<file path="src/rtl/clock_pkg.sv">
// Shared definitions for the clock timekeeping slice: mode encodings,
// digit widths and limits, and the nonuniform hour increment.
package clock_pkg;

  typedef enum logic [1:0] {
    MODE_RUN     = 2'b00,
    MODE_SET_HR  = 2'b01,
    MODE_SET_MIN = 2'b10
  } mode_t;

  localparam int SEC_LO_W = 4;
  localparam int SEC_HI_W = 3;
  localparam int MIN_LO_W = 4;
  localparam int MIN_HI_W = 3;
  localparam int HR_LO_W  = 4;
  localparam int HR_HI_W  = 2;

  localparam int SEC_LO_MAX = 9;
  localparam int SEC_HI_MAX = 5;
  localparam int MIN_LO_MAX = 9;
  localparam int MIN_HI_MAX = 5;

  localparam int HR_MAX_DEFAULT = 23;

  // Hours wrap at an arbitrary two-digit value, so the pair cannot be two
  // independent modulo counters; returns {hr_hi, hr_lo} after one increment.
  function automatic logic [5:0] next_hour(input logic [1:0] hi,
                                           input logic [3:0] lo,
                                           input int hr_max);
    logic [1:0] max_hi;
    logic [3:0] max_lo;
    max_hi = 2'(hr_max / 10);
    max_lo = 4'(hr_max % 10);
    if (hi == max_hi && lo == max_lo)
      return 6'd0;
    else if (lo == 4'd9)
      return {hi + 2'd1, 4'd0};
    else
      return {hi, lo + 4'd1};
  endfunction

endpackage

</file>
<file path="src/rtl/clock_ctrl_if.sv">
// Control inputs and displayed time/status outputs of the clock sequencer.
interface clock_ctrl_if;
  import clock_pkg::*;

  logic                ena;
  logic                tick;
  logic                btn_mode;
  logic                btn_inc;
  logic [SEC_LO_W-1:0] sec_lo;
  logic [SEC_HI_W-1:0] sec_hi;
  logic [MIN_LO_W-1:0] min_lo;
  logic [MIN_HI_W-1:0] min_hi;
  logic [HR_LO_W-1:0]  hr_lo;
  logic [HR_HI_W-1:0]  hr_hi;
  logic [1:0]          mode;
  logic                blink;

  modport master (
    output ena, tick, btn_mode, btn_inc,
    input  sec_lo, sec_hi, min_lo, min_hi, hr_lo, hr_hi, mode, blink
  );

  modport slave (
    input  ena, tick, btn_mode, btn_inc,
    output sec_lo, sec_hi, min_lo, min_hi, hr_lo, hr_hi, mode, blink
  );

endinterface

</file>
<file path="src/rtl/digit_counter.sv">
// Single BCD-style digit counting 0..MOD-1 with synchronous clear and a
// combinational carry raised on the increment that wraps it.
module digit_counter #(
  parameter int MOD   = 10,
  parameter int WIDTH = 4
) (
  input  logic             clk,
  input  logic             res,
  input  logic             inc,
  input  logic             clr,
  output logic [WIDTH-1:0] cnt,
  output logic             carry
);

  localparam logic [WIDTH-1:0] LAST = WIDTH'(MOD - 1);

  assign carry = inc & (cnt == LAST);

  always_ff @(posedge clk or negedge res) begin
    if (!res)
      cnt <= '0;
    else if (clr)
      cnt <= '0;
    else if (inc)
      cnt <= carry ? '0 : cnt + WIDTH'(1);
  end

endmodule

</file>
<file path="src/rtl/clock_ctrl.sv">
// Timekeeping sequencer: 1 Hz tick drives the ss/mm/hh cascade, and a
// three-state button FSM lets the user set hours and minutes.
module clock_ctrl
  import clock_pkg::*;
#(
  parameter int HR_MAX      = HR_MAX_DEFAULT,
  parameter int SET_CLR_SEC = 1
) (
  input logic         clk,
  input logic         res,
  clock_ctrl_if.slave bus
);

  mode_t state_q, state_d;
  logic  blink_q, blink_d;
  logic  btn_mode_q, btn_inc_q;
  logic  rise_mode, rise_inc;
  logic  in_run, in_set_hr, in_set_min;

  logic  sec_lo_inc, sec_lo_carry, sec_hi_carry, sec_clr;
  logic  min_lo_inc, min_lo_carry, min_hi_carry;
  logic  hr_inc;

  logic [SEC_LO_W-1:0] sec_lo;
  logic [SEC_HI_W-1:0] sec_hi;
  logic [MIN_LO_W-1:0] min_lo;
  logic [MIN_HI_W-1:0] min_hi;
  logic [HR_LO_W-1:0]  hr_lo;
  logic [HR_HI_W-1:0]  hr_hi;

  // Button history tracks every clock regardless of ena, so a button held
  // through a disabled period does not look like a fresh press afterwards.
  always_ff @(posedge clk or negedge res) begin
    if (!res) begin
      btn_mode_q <= 1'b0;
      btn_inc_q  <= 1'b0;
    end else begin
      btn_mode_q <= bus.btn_mode;
      btn_inc_q  <= bus.btn_inc;
    end
  end

  assign rise_mode = bus.btn_mode & ~btn_mode_q;
  assign rise_inc  = bus.btn_inc & ~btn_inc_q;

  always_ff @(posedge clk or negedge res) begin
    if (!res) begin
      state_q <= MODE_RUN;
      blink_q <= 1'b0;
    end else begin
      state_q <= state_d;
      blink_q <= blink_d;
    end
  end

  always_comb begin
    state_d = state_q;
    blink_d = blink_q;
    if (bus.ena) begin
      case (state_q)
        MODE_RUN: begin
          blink_d = 1'b0;
          if (rise_mode) state_d = MODE_SET_HR;
        end
        MODE_SET_HR: begin
          if (bus.tick) blink_d = ~blink_q;
          if (rise_mode) state_d = MODE_SET_MIN;
        end
        MODE_SET_MIN: begin
          if (bus.tick) blink_d = ~blink_q;
          if (rise_mode) begin
            state_d = MODE_RUN;
            blink_d = 1'b0;
          end
        end
        default: begin
          state_d = MODE_RUN;
          blink_d = 1'b0;
        end
      endcase
    end
  end

  assign in_run     = (state_q == MODE_RUN);
  assign in_set_hr  = (state_q == MODE_SET_HR);
  assign in_set_min = (state_q == MODE_SET_MIN);

  // In set modes the cascade is cut at the digit being edited, so wrapping a
  // minute or hour never disturbs the neighbouring field.
  assign sec_lo_inc = bus.ena & in_run & bus.tick;
  assign sec_clr    = bus.ena & in_set_min & rise_mode & (SET_CLR_SEC != 0);
  assign min_lo_inc = in_run ? sec_hi_carry
                             : (bus.ena & in_set_min & rise_inc & ~rise_mode);
  assign hr_inc     = in_run ? min_hi_carry
                             : (bus.ena & in_set_hr & rise_inc & ~rise_mode);

  digit_counter #(.MOD(SEC_LO_MAX + 1), .WIDTH(SEC_LO_W)) u_sec_lo (
    .clk(clk), .res(res), .inc(sec_lo_inc), .clr(sec_clr),
    .cnt(sec_lo), .carry(sec_lo_carry)
  );

  digit_counter #(.MOD(SEC_HI_MAX + 1), .WIDTH(SEC_HI_W)) u_sec_hi (
    .clk(clk), .res(res), .inc(sec_lo_carry), .clr(sec_clr),
    .cnt(sec_hi), .carry(sec_hi_carry)
  );

  digit_counter #(.MOD(MIN_LO_MAX + 1), .WIDTH(MIN_LO_W)) u_min_lo (
    .clk(clk), .res(res), .inc(min_lo_inc), .clr(1'b0),
    .cnt(min_lo), .carry(min_lo_carry)
  );

  digit_counter #(.MOD(MIN_HI_MAX + 1), .WIDTH(MIN_HI_W)) u_min_hi (
    .clk(clk), .res(res), .inc(min_lo_carry), .clr(1'b0),
    .cnt(min_hi), .carry(min_hi_carry)
  );

  always_ff @(posedge clk or negedge res) begin
    if (!res)
      {hr_hi, hr_lo} <= '0;
    else if (hr_inc)
      {hr_hi, hr_lo} <= next_hour(hr_hi, hr_lo, HR_MAX);
  end

  assign bus.sec_lo = sec_lo;
  assign bus.sec_hi = sec_hi;
  assign bus.min_lo = min_lo;
  assign bus.min_hi = min_hi;
  assign bus.hr_lo  = hr_lo;
  assign bus.hr_hi  = hr_hi;
  assign bus.mode   = state_q;
  assign bus.blink  = blink_q;

endmodule

</file>
<file path="src/flat_wrapper.sv">
// flat-port wrapper written by rule: the top's interface ports become plain ports
module clock_ctrl_flat import clock_pkg::*;
#(
  parameter int HR_MAX      = HR_MAX_DEFAULT,
  parameter int SET_CLR_SEC = 1
)
  (clk, res, bus_ena, bus_tick, bus_btn_mode, bus_btn_inc, bus_sec_lo, bus_sec_hi, bus_min_lo, bus_min_hi, bus_hr_lo, bus_hr_hi, bus_mode, bus_blink);
  clock_ctrl_if bus_i ();
  input logic clk;
  input logic res;
  input wire logic [$bits(bus_i.ena)-1:0] bus_ena;
  input wire logic [$bits(bus_i.tick)-1:0] bus_tick;
  input wire logic [$bits(bus_i.btn_mode)-1:0] bus_btn_mode;
  input wire logic [$bits(bus_i.btn_inc)-1:0] bus_btn_inc;
  output wire logic [$bits(bus_i.sec_lo)-1:0] bus_sec_lo;
  output wire logic [$bits(bus_i.sec_hi)-1:0] bus_sec_hi;
  output wire logic [$bits(bus_i.min_lo)-1:0] bus_min_lo;
  output wire logic [$bits(bus_i.min_hi)-1:0] bus_min_hi;
  output wire logic [$bits(bus_i.hr_lo)-1:0] bus_hr_lo;
  output wire logic [$bits(bus_i.hr_hi)-1:0] bus_hr_hi;
  output wire logic [$bits(bus_i.mode)-1:0] bus_mode;
  output wire logic [$bits(bus_i.blink)-1:0] bus_blink;
  assign bus_i.ena = bus_ena;
  assign bus_i.tick = bus_tick;
  assign bus_i.btn_mode = bus_btn_mode;
  assign bus_i.btn_inc = bus_btn_inc;
  assign bus_sec_lo = bus_i.sec_lo;
  assign bus_sec_hi = bus_i.sec_hi;
  assign bus_min_lo = bus_i.min_lo;
  assign bus_min_hi = bus_i.min_hi;
  assign bus_hr_lo = bus_i.hr_lo;
  assign bus_hr_hi = bus_i.hr_hi;
  assign bus_mode = bus_i.mode;
  assign bus_blink = bus_i.blink;
  clock_ctrl #(.HR_MAX(HR_MAX), .SET_CLR_SEC(SET_CLR_SEC)) u_core (.clk(clk), .res(res), .bus(bus_i));
endmodule
</file>
<file path="config.mk">
export PLATFORM = ihp-sg13g2
export DESIGN_NAME = clock_ctrl_flat
export DESIGN_NICKNAME = d
export VERILOG_FILES = /design/src/rtl/clock_pkg.sv /design/src/rtl/clock_ctrl_if.sv /design/src/rtl/digit_counter.sv /design/src/rtl/clock_ctrl.sv /design/src/flat_wrapper.sv
export SDC_FILE = /design/constraint.sdc
export NUM_CORES = 1
export LEC_CHECK = 0
export ABC_AREA = 1
export BUFFER_PORTS_ARGS = -buffer_cell sg13g2_buf_1
export CAP_MARGIN = 20
export CELL_PAD_IN_SITES_DETAIL_PLACEMENT = 1
export CELL_PAD_IN_SITES_GLOBAL_PLACEMENT = 1
export CORE_ASPECT_RATIO = 1.25
export CORE_MARGIN = 20
export CORE_UTILIZATION = 25
export CTS_CLUSTER_DIAMETER = 200
export DETAILED_ROUTE_END_ITERATION = 6
export GPL_TIMING_DRIVEN = 1
export PLACE_DENSITY = 0.59
export SLEW_MARGIN = 10
export SYNTH_ARGS = -nofsm -noshare
export SYNTH_HDL_FRONTEND = slang
export SYNTH_SLANG_ARGS = --single-unit
</file>
<file path="constraint.sdc">
create_clock -name clk -period 1.45 [get_ports clk]
set_clock_uncertainty 0.2 [all_clocks]
set_input_delay 0.0725 -clock clk [delete_from_list [all_inputs] [get_ports clk]]
set_output_delay 0.0725 -clock clk [all_outputs]
set_load 0.02 [all_outputs]
</file>
==> metrics.txt <==
worst rel slew slack slightly below 90%; status finished clean; Tot Pwr 2.46 mW; Crit path buffers/inverters 1; worst skew pair latency around 0.19 ns; crit path from u_core.bus.mode[0]$_DFFE_PN0P_; Max VDD drop 7.17 mV; Cell Area, Synth around 2300 um2; crit-path max cell delay 0.21 ns; Post-DP HPWL 3600 um; Data required, critical path around 1.3 ns; cells on worst reg2reg path 10; Arrival @ worst endpoint between 1 and 1.5 ns; R2R Path Start u_core.bus.mode[0]$_DFFE_PN0P_; Port-buffer cells 28; CTS tree done; nets@finish 214; crit end category flop; most frequent cells in the layout buf_1 (49), inv_1 (24), dfrbpq_1 (23); Die Width 125 um; Critical Path End u_core.bus.hr_hi[1]$_DFFE_PN0P_; clock buffer depth 2; vias in the first global route ~1200; Vias 1091; n_taps 0; Static Leak ~350 nW; PD cells a little under 900 nW/um2; Starting Density 26.2%; WHS Path Cells 5; Layout fillers ~660; highest routed layer Metal4; fin crit share between 90% and 100%; crit path time final ~1.4 ns; MaxCap Viol Count 0; final setup violation count 0; Min-Delay Path Class input port to flop; Synth cell types 20; post-synth top area share between 50 and 60%; largest net degree at the start of global routing 9; DR WL Metal4 approximately 40 um; Slew Viols, Final 0; r2r endpoint u_core.bus.hr_hi[1]$_DFFE_PN0P_; Clock Pin Slew Worst Setup and Hold Paths about 0.05 ns; slowest cell on the critical path dfrbpq_2; CTS buffer count 5; drt drc 0; flop2flop setup slack between 0.09 and 0.1 ns; CORE AREA about 8600 um2; CTS sink cnt 25; Mapped Avg Cell Area about 16 um2; CP top delay family simple AND/OR/NAND/NOR gates; Hold Violations, Final 0; Critical Path Most Common Cell nand2_2; share of post-route cells with drive strength above 1 between 10% and 20%; commonest non-fill, non-tap cell in the layout buf_1; CTS H-tree depth 2; hold slack approximately 0.0034 ns; total routed wirelength 4430 um; Max Freq between 700 and 800 MHz; max-fanout violation count 0; Die Ht approximately 150 um; Stages on worst setup path 10; DRT Pass-1 Iters 3; Avg WL per Cell around 21 um; RSZ-0062 raised after global routing true; WS Path Type flop to flop; first-pass GRT wire length 7190 um; total negative slack 0 ns; Synthesized Nets about 150; GR Overflow Total 0; sequential-to-total area share from yosys stat approximately 54%; DRT Metal2 WL 2520 um; slew at the pin closest to its max-slew limit about 0.31 ns; GRT Total Usage around 3.5%; DR vias/cell 5.22; First DRT Iteration DRCs 33; Yosys warning count 1; cell row count 27; I/O pins 29; crit start category flop; die area approximately 18000 um2; Final GP Congestion a little over 0.5; CTS root buffer buf_4; initial antenna violation count 0; cell taking the most area after synthesis dfrbpq_1; Area Growth Syn to Fin 25.5%; top post-synthesis cells by area dfrbpq_1 (54%), nand2_1 (8.3%), a21oi_1 (5.2%); diode count 0; antenna-violating nets left 0; crit-path cells inv_4 > nand2_2 > nor2_2 > nand3_1 > nand2_2 > nand4_1 > nand2_2 > nand2_2 > nand2_2 > nand2_2; Metal3 routed WL 1870 um; Post-Synthesis Cells approximately 150; Synth Register Bits 25; Worst Path Max Fanout 8
[power by group]
part | switching (mW) | internal (mW) | total [mW]
clock | 0.147 | 0.134 | 0.281
sequential | 0.143 | 1.27 | 1.42
combinational | 0.467 | 0.295 | 0.763
[metrics by stage]
stage          cell area (um2)  setup WS (ns)  util, %  cells
2_1_floorplan             2260         0.0906        -    145
3_3_place_gp              2570          0.103     29.8    188
3_5_place_dp              2570         0.0605     29.8    188
4_1_cts                   2760         0.0297     32.0    202
5_1_grt                   2840        -0.0266     32.9    209
6_report                  2840         0.0918     32.9    209
[layout make-up]
| cell class | count | area, um2 | share of cell area (%) |
|---|---|---|---|
| sequential | 25 | 1230 | 43.3 |
| clock buffer | 5 | 72.6 | 2.56 |
| timing repair buffer | 56 | 463 | 16.3 |
| clock inverter | 3 | 16.3 | 0.575 |
| multi-input combinational | 97 | 922 | 32.5 |
| inverter | 23 | 136 | 4.80 |
[logic make-up (layout without fill, tap and decap cells)]
group	Yosys count	count (layout)	share of synthesized area, %
and+or+nand+nor	69	69	25.8
buffers and inverters	23	87	6.02
xor gates and xnor gates	9	9	5.78
AOI/OAI and AO/OA	18	18	7.38
muxes	1	1	0.803
DFF	25	25	54.2
[synthesized netlist by cell type, drive strengths merged]
cell    number
nand4        1
a21oi       13
xor2         4
nand2       31
nor2b        1
o21ai        4
nor2        11
nor4         4
xnor2        5
nand2b       1
mux2         1
inv         23
and3         1
nand3        9
dfrbpq      25
a21o         1
nor3        10
[registers in the layout, indices dropped and copies added (netlist names)]
| name | flops |
|---|---|
| u_core.u_min_lo.cnt | 4 |
| u_core.u_sec_lo.cnt | 4 |
| u_core.btn_mode_q | 1 |
| u_core.bus.blink | 1 |
| u_core.u_min_hi.cnt | 3 |
| u_core.bus.mode | 2 |
| u_core.bus.hr_hi | 2 |
| u_core.u_sec_hi.cnt | 3 |
| u_core.btn_inc_q | 1 |
| u_core.bus.hr_lo | 4 |
[tightest hold or removal path, stage by stage]
cell and delay (ns):
buf_1 0.09, nand2_2 0.05, nor2_2 0.05, nor2_1 0.06, a21oi_1 0.04
[layer usage]
metal | track usage [%] | up-vias
Metal5 | 0 | -
Metal4 | 0 | 0
Metal3 | 5.68 | 4
Metal2 | 8.79 | 465
Metal1 | - | 622
[timing repair]
item / CTS / global route
endpoints found under the hold margin: 8 / 0
setup endpoints to repair: 0 / 10
hold buffers: 6 / 0
setup buffers: 0 / 8
resized for setup: 0 / 9
[how the worst min path moves through the flow]
stage / startpoint / to
CTS: bus_ena / u_core.u_sec_lo.cnt[0]$_DFFE_PN0P_
finish: bus_ena / u_core.u_sec_lo.cnt[0]$_DFFE_PN0P_
global placement: bus_btn_inc / u_core.btn_inc_q$_DFF_PN0_
detailed placement: bus_btn_mode / u_core.btn_mode_q$_DFF_PN0_
floorplan: bus_btn_inc / u_core.btn_inc_q$_DFF_PN0_
global route: bus_ena / u_core.u_sec_lo.cnt[0]$_DFFE_PN0P_
Power figures use the tool's default switching activity.
